### config.mk
export PLATFORM = ihp-sg13g2
export DESIGN_NAME = bus_memory_responder
export DESIGN_NICKNAME = d
export VERILOG_FILES = /design/src/rtl/bus_memory_responder_pkg.sv /design/src/rtl/sync_ram_8.sv /design/src/rtl/bus_memory_responder.sv
export SDC_FILE = /design/constraint.sdc
export NUM_CORES = 2
export LEC_CHECK = 0
export BUFFER_PORTS_ARGS = -buffer_cell sg13g2_buf_2
export CAP_MARGIN = 40
export CORE_ASPECT_RATIO = 2
export CORE_UTILIZATION = 45
export CTS_CLUSTER_DIAMETER = 30
export DETAILED_ROUTE_END_ITERATION = 10
export PLACE_DENSITY = 0.66
export SLEW_MARGIN = 5
export SYNTH_ARGS = -nofsm -noshare
export SYNTH_HDL_FRONTEND = slang
export SYNTH_HIERARCHICAL = 1
export SYNTH_SLANG_ARGS = --single-unit
### constraint.sdc
create_clock -name clk -period 4.06 [get_ports clk]
set_input_delay 1.218 -clock clk [delete_from_list [all_inputs] [get_ports clk]]
set_output_delay 1.218 -clock clk [all_outputs]
set_load 0.05 [all_outputs]
### src/rtl/bus_memory_responder_pkg.sv
// Shared constants for the bus memory responder: data/address bus width and FSM state codes.
package bus_memory_responder_pkg;

  localparam int unsigned BusWidth = 8;

  localparam logic [1:0] StIdle = 2'd0;
  localparam logic [1:0] StWait = 2'd1;
  localparam logic [1:0] StAck  = 2'd2;
  localparam logic [1:0] StHold = 2'd3;

endpackage

### src/rtl/sync_ram_8.sv
// Single-port 8-bit RAM: synchronous write, registered read with reset-cleared output register.
module sync_ram_8
  import bus_memory_responder_pkg::*;
#(
  parameter int unsigned DEPTH = 256
) (
  input  logic                clk,
  input  logic                rst,
  input  logic                we,
  input  logic                re,
  input  logic [BusWidth-1:0] addr,
  input  logic [BusWidth-1:0] wdata,
  output logic [BusWidth-1:0] rdata
);

  localparam int unsigned AddrW = (DEPTH > 1) ? $clog2(DEPTH) : 1;

  logic [BusWidth-1:0] mem [DEPTH];
  logic                in_range;
  logic [AddrW-1:0]    idx;

  // Out-of-range addresses never alias onto the implemented words.
  assign in_range = 32'(addr) < DEPTH;
  assign idx      = addr[AddrW-1:0];

  always_ff @(posedge clk) begin
    if (we && in_range) begin
      mem[idx] <= wdata;
    end
  end

  always_ff @(posedge clk or negedge rst) begin
    if (!rst) begin
      rdata <= '0;
    end else if (re) begin
      rdata <= in_range ? mem[idx] : '0;
    end
  end

endmodule

### src/rtl/bus_memory_responder.sv
// Wait-state memory responder: four-phase Mem_Rd/Mem_Wr handshake with a preload port and
// illegal-request detection, backed by sync_ram_8.
module bus_memory_responder
  import bus_memory_responder_pkg::*;
#(
  parameter int unsigned WAIT_CYCLES = 1,
  parameter int unsigned DEPTH       = 256
) (
  input  logic                clk,
  input  logic                rst,
  input  logic [BusWidth-1:0] Address_Bus,
  input  logic [BusWidth-1:0] Data_Bus_Out,
  input  logic                Mem_Rd,
  input  logic                Mem_Wr,
  input  logic                Load_En,
  input  logic [BusWidth-1:0] Load_Addr,
  input  logic [BusWidth-1:0] Load_Data,
  output logic [BusWidth-1:0] Data_Bus_In,
  output logic                Mem_Ready,
  output logic                Bus_Err
);

  logic [1:0]          state_q, state_d;
  logic [3:0]          cnt_q, cnt_d;
  logic [BusWidth-1:0] addr_q, wdata_q;
  logic                wr_q;
  logic                ready_q, ready_d;
  logic                err_q, err_d;
  logic                capture, access, load_ok, strobe_held;
  logic                ram_we, ram_re;
  logic [BusWidth-1:0] ram_addr, ram_wdata;

  // Only the strobe that opened the transaction can close it.
  assign strobe_held = wr_q ? Mem_Wr : Mem_Rd;
  assign load_ok     = (state_q == StIdle) && !Mem_Rd && !Mem_Wr && Load_En;

  always_comb begin
    state_d = state_q;
    cnt_d   = cnt_q;
    ready_d = ready_q;
    err_d   = 1'b0;
    capture = 1'b0;
    access  = 1'b0;
    unique case (state_q)
      StIdle: begin
        if (Mem_Rd && Mem_Wr) begin
          err_d   = 1'b1;
          state_d = StHold;
        end else if (Mem_Rd || Mem_Wr) begin
          capture = 1'b1;
          cnt_d   = 4'(WAIT_CYCLES);
          state_d = StWait;
        end
      end
      StWait: begin
        if (cnt_q != '0) begin
          cnt_d = cnt_q - 4'd1;
        end else begin
          access  = 1'b1;
          ready_d = 1'b1;
          state_d = StAck;
        end
      end
      StAck: begin
        if (!strobe_held) begin
          ready_d = 1'b0;
          state_d = StIdle;
        end
      end
      StHold: begin
        if (!Mem_Rd && !Mem_Wr) begin
          state_d = StIdle;
        end
      end
      default: state_d = StIdle;
    endcase
  end

  always_ff @(posedge clk or negedge rst) begin
    if (!rst) begin
      state_q <= StIdle;
      cnt_q   <= '0;
      ready_q <= 1'b0;
      err_q   <= 1'b0;
      addr_q  <= '0;
      wdata_q <= '0;
      wr_q    <= 1'b0;
    end else begin
      state_q <= state_d;
      cnt_q   <= cnt_d;
      ready_q <= ready_d;
      err_q   <= err_d;
      if (capture) begin
        addr_q  <= Address_Bus;
        wdata_q <= Data_Bus_Out;
        wr_q    <= Mem_Wr;
      end
    end
  end

  // Bus access and preload are mutually exclusive by FSM state, so one port suffices.
  assign ram_we    = (access && wr_q) || load_ok;
  assign ram_re    = access && !wr_q;
  assign ram_addr  = load_ok ? Load_Addr : addr_q;
  assign ram_wdata = load_ok ? Load_Data : wdata_q;

  sync_ram_8 #(
    .DEPTH (DEPTH)
  ) u_ram (
    .clk   (clk),
    .rst   (rst),
    .we    (ram_we),
    .re    (ram_re),
    .addr  (ram_addr),
    .wdata (ram_wdata),
    .rdata (Data_Bus_In)
  );

  assign Mem_Ready = ready_q;
  assign Bus_Err   = err_q;

endmodule
[Yosys cells after proc, flatten, opt, wreduce, memory -nomap -nowiden]
Memory sizes are Yosys's and may differ from the RTL's. A register that Yosys moved wholly into a read port is not among the register bits.
Cells that the tools add are included.
W data, S select, Z words.
Cells by class
  reductions and logical operators: 20
  equal/unequal tests: 10
  $add $sub $neg: 1
  multiplexer cells: 25
Operator list (count)
  $mux W8: 2
  $mux W1: 12
  $mux W4: 3
  $mux W2: 5
  $ne A2 B2 Y1 const B: 5
  $pmux W2 S4: 1
  $pmux W4 S2: 1
  $reduce_and A4 Y1: 2
  $logic_and A1 B1 Y1: 7
  $eq A2 B2 Y1 const B: 2
  $logic_not A1 Y1: 4
  $reduce_bool A2 Y1: 2
  $reduce_bool A4 Y1: 1
  $sub A4 B1 Y4 const B: 1
  $ne A3 B1 Y1 const B: 1
  $reduce_and A3 Y1: 1
  $eq A2 B1 Y1 const B: 1
  $logic_not A2 Y1: 1
  $logic_or A1 B1 Y1: 2
  $ne A2 B1 Y1 const B: 1
  $pmux W1 S2: 1
Word-level totals
  RAM bits: 2048
  register bits after elaboration: 25
  output and inout port bits: 10
  logic and storage cells: 64
  memories: 1
  bits of input ports: 37
Memories
  u_ram.mem: words 256, width 8, rd ports 1, clocked after Yosys merged registers in 1, wr ports 1, line sync_ram_8.sv:18  | logic [BusWidth-1:0] mem [DEPTH];

[Logic depth before layout (Yosys ltp)]
  depth in word-level cells: 7
  gate-level depth with buffers: 18

[Hierarchy]
Netlist, hierarchy kept.
By module, submodules not included
  sync_ram_8: area each 178867.7 um^2, seq. area each 100721.0 um^2, times used 1, cells an instance 6419
  bus_memory_responder: area each 2362.3 um^2, seq. area each 1224.7 um^2, times used 1, cells an instance 100

[Worst setup path before layout]
No wires, ideal clock.
  path type: input to register
  from: input Mem_Rd
  to: register u_ram.rdata[2], read port of u_ram.mem
  arrival time: 2.767 ns
  buffers on the path: 6
  setup time: 0.131 ns
  stages on the path: 17
  slack: 1.162 ns
  cell sequence: nor2_1 nand3_1 buf_4 buf_8 mux2_1 buf_16 nor2b_1 buf_8 and2_1 buf_8 buf_16 a22oi_1 a21oi_2 nor4_2 nand3_1 nor4_2 a22oi_1
On the way
  cells in the longest elaborated chain, start to end: 5
Ends and longest elaborated chain
  start: declaration: line bus_memory_responder.sv:13  | input logic Mem_Rd,
  $logic_not A1 Y1: line bus_memory_responder.sv:35  | assign load_ok = (state_q == StIdle) && !Mem_Rd && !Mem_Wr && Load_En;
  $logic_and A1 B1 Y1 (3 in a row): line bus_memory_responder.sv:35
  $mux W8: line bus_memory_responder.sv:104  | assign ram_addr = load_ok ? Load_Addr : addr_q;
  via ram_addr[5]: line bus_memory_responder.sv:31  | logic [BusWidth-1:0] ram_addr, ram_wdata;
  end: declaration: line sync_ram_8.sv:13  | output logic [BusWidth-1:0] rdata
The timed path passes the listed nets, and every way through them passes these cells.
A chain may end at the register's enable or synchronous reset.

[Final worst setup path]
  from: input Mem_Wr
  to: register u_ram.rdata[1], read port of u_ram.mem
On the way
  cells in the longest elaborated chain, start to end: 4
Ends and longest elaborated chain
  start: declaration: line bus_memory_responder.sv:14  | input logic Mem_Wr,
  $logic_not A1 Y1: line bus_memory_responder.sv:35
  $logic_and A1 B1 Y1 (2 in a row): line bus_memory_responder.sv:35
  $mux W8: line bus_memory_responder.sv:104
  via ram_addr[7]: line bus_memory_responder.sv:31
The timed path passes the listed nets, and every way through them passes these cells.

==> impl_metrics.env <==
export IMPL_status="finished clean"
export IMPL_clock_path_buffers=4
export IMPL_p_per_area_nw_per_um2=339
export IMPL_yosysWarnings=4
export IMPL_cts_setup_buffers=0
export IMPL_max_freq_mhz=253
export IMPL_drc=0
export IMPL_pwr_share_comb=0.239
export IMPL_io_pin_count=47
export IMPL_grtUsageTotal=0.125
export IMPL_fin_crit_ns=3.96
export IMPL_synthMuxAreaShare=0.321
export IMPL_rsz0062_at_grt="no"
export IMPL_whs_ns=0.313
export IMPL_synth_largest_area_cell="dfrbpq_1"
export IMPL_avgSynthCellArea_um2=27.8
export IMPL_p_seq_frac=0.409
export IMPL_setup_worst_path_class="in -> reg"
export IMPL_cts_num_sinks=2081
export IMPL_die_w_um=484
export IMPL_drt_iter0_markers=5092
export IMPL_synth_cells=6519
export IMPL_netlist_area_um2=181000
export IMPL_die_h_um=932
export IMPL_cp_arrival_ns=4.28
export IMPL_firstDrtPassIters=5
export IMPL_power_switching_uw=17500
export IMPL_gr_total_overflow=0
export IMPL_synth_compound_area_frac=0.0157
export IMPL_grt_first_pass_wirelength_um=620000
export IMPL_grt_max_degree=9
export IMPL_synth_area_leaders="dfrbpq_1 (56%), mux2_1 (21%), mux4_1 (11%), buf_8 (2.3%), buf_4 (1.6%)"
export IMPL_peakVddDrop_v=0.0153
export IMPL_critical_path_required_ns=4.38
export IMPL_crit_path_start_kind="input pin"
export IMPL_hold_viol=0
export IMPL_post_route_period_util=0.975
export IMPL_rows=237
export IMPL_yosysUniqueCellTypes=40
export IMPL_finalSetupViolCount=0
export IMPL_swShare=0.232
export IMPL_power_total_uw=75400
export IMPL_fill_cells=19800
export IMPL_wirelength_um=450000
export IMPL_endpoint_kind="register"
export IMPL_io_buffers=46
export IMPL_synthToLayoutAreaGrowth_pct=22.7
export IMPL_gp_congestion=0.590
export IMPL_routed_via_density=6.48
export IMPL_place_ws_ns=-0.526
export IMPL_insertion_delay_ns=0.45
export IMPL_synthFlopType="dfrbpq_1"
export IMPL_drv_fanout=0
export IMPL_tightest_slew_ns=0.686
export IMPL_synth_xor_area_share=0.0000801
export IMPL_die_area_um2=451000
export IMPL_tap_cells=0
export IMPL_crit_fanout=8
export IMPL_clk_pin_slew_ns=0.02
export IMPL_final_util=0.554
export IMPL_nets=9553
export IMPL_cts_resized=0
export IMPL_start_util=0.451
export IMPL_synth_comb_area_leader="multiplexers"
export IMPL_hold_path_class="reg -> reg"
export IMPL_core_area_um2=402000
export IMPL_synth_seq_cells=2081
export IMPL_drtAntennaViolNets=0
export IMPL_clock_skew_final_ns=0.0244
export IMPL_antenna_found_initial=13
export IMPL_vias=63500
export IMPL_synth_top_area_frac=0.563
export IMPL_post_route_cells_drive_above_1_share=0.137
export IMPL_setup_ws_ns=0.100
export IMPL_htree_levels=6
export IMPL_maxSlewHeadroom=0.726
export IMPL_maxCapViolations=0
export IMPL_cts_hold_buf=0
export IMPL_p_int_uw=57800
export IMPL_ys_seq_area_frac=0.563
export IMPL_pwr_share_clk=0.352
export IMPL_grt_pass1_vias=65800
export IMPL_p_leak_uw=12.9
export IMPL_post_dp_hpwl_um=354000
export IMPL_clock_root_buffer="buf_16"
export IMPL_drv_slew=0
export IMPL_yosys_area_share_simple=0.0335
export IMPL_antenna_cells=0
export IMPL_wl_per_cell_um=46.0
export IMPL_cts_tree="built"
export IMPL_numCtsBuffers=458
==> layer usage <==
layer | global-route usage | vias to the layer above | wire (um)
Metal5 | 0.000681 | - | 1130
Metal2 | 0.329 | 30800 | 245000
Metal3 | 0.165 | 2276 | 166000
Metal4 | 0.0252 | 87 | 38400
Metal1 | - | 30300 | -
==> cell families (layout without fill, tap and decap cells) <==
| kind of cell | count (synthesis) | in the layout |
|---|---|---|
| buffers and inverters | 809 | 2039 |
| DFF | 2081 | 2081 |
| xor gates and xnor gates | 1 | 1 |
| and+or+nand+nor | 705 | 705 |
| other | 1 | 2048 |
| AOI/OAI and AO/OA | 270 | 270 |
| muxes | 2652 | 2652 |
==> cell usage after synthesis, types with 14 or more instances <==
master / instances
nand2_1: 151
buf_2: 124
nand3_1: 87
dfrbpq_1: 2081
buf_8: 179
buf_16: 42
mux2_1: 2136
nor3_1: 15
nand4_1: 22
nor2_1: 234
buf_4: 203
buf_1: 245
and2_1: 27
o21ai_1: 68
a21oi_1: 39
a22oi_1: 129
nand2b_1: 83
nor2b_1: 14
a221oi_1: 25
mux4_1: 507
==> placed cells by master, fill, tap and decap left out, types with 66 or more instances in the layout <==
cell      count
mux4_1      507
buf_4       111
dfrbpq_1   2081
buf_16      489
mux2_1     2136
buf_8       216
a22oi_1     129
inv_2        66
nand2_1     151
inv_1        95
tiehi      2048
buf_1       650
o21ai_1      68
buf_2       361
nand3_1      87
nor2_1      234
nand2b_1     83
==> power by group through the flow <==
stage	Combinational, uW	Sequential (uW)	Clock [uW]
5_1_grt	18800	30900	27300
4_1_cts	17800	30800	26500
3_5_place_dp	17800	31100	0
2_1_floorplan	13000	30800	0
3_3_place_gp	17600	31000	0
6_report	18000	30800	26500
==> state kept, by name (all words and copies together) (netlist names) <==
name         count
state_q          2
wr_q             1
cnt_q            4
Bus_Err          1
Mem_Ready        1
wdata_q          8
u_ram/rdata      8
u_ram/mem     2048
addr_q           8
==> area by class of cell <==
| class | instances | area (um2) | area share |
|---|---|---|---|
| clock inverters | 196 | 1450 | 0.00650 |
| flip-flops and latches | 2081 | 102000 | 0.458 |
| tie cells | 2048 | 14900 | 0.0668 |
| inverters | 16 | 105 | 0.000473 |
| repair buffers | 1283 | 13500 | 0.0608 |
| multi-input cells | 3628 | 67200 | 0.302 |
| clock buffers | 544 | 23300 | 0.105 |
==> critical path: stages <==
cell	delay (ns)
buf_2	0.09
nor2_1	0.10
nand3_1	0.10
buf_4	0.11
buf_1	0.15
buf_1	0.13
mux2_1	0.28
buf_8	0.14
buf_1	0.08
and2_1	0.16
and2_1	0.17
buf_1	0.18
buf_1	0.34
a22oi_1	0.30
a21oi_1	0.34
o21ai_1	0.17
and4_1	0.14
a22oi_1	0.07
==> path summary, 6_finish.rpt <==
check	from	endpoint	slack, ns	cells past startpoint
max in group asynchronous	rst	wdata_q[0]	2.12	4
setup reg to reg	state_q[1]	u_ram/rdata[1]	0.70	17
min in group asynchronous	rst	wr_q	1.03	1
hold / removal	u_ram/mem[243][6]	u_ram/mem[243][6]	0.31	1
hold reg to reg	u_ram/mem[243][6]	u_ram/mem[243][6]	0.31	1
setup / recovery	Mem_Wr	u_ram/rdata[1]	0.10	18
==> per-stage QoR <==
step                TNS [ns]  std cells  area (um2)
finish                     0       9796      222000
global route               0       9796      222000
CTS                        0       9794      222000
detailed placement    -50.26       9054      198000
global placement      -55.64       9052      198000
floorplan                  0       8566      196000
No activity file was read; power rests on OpenSTA's default activity.
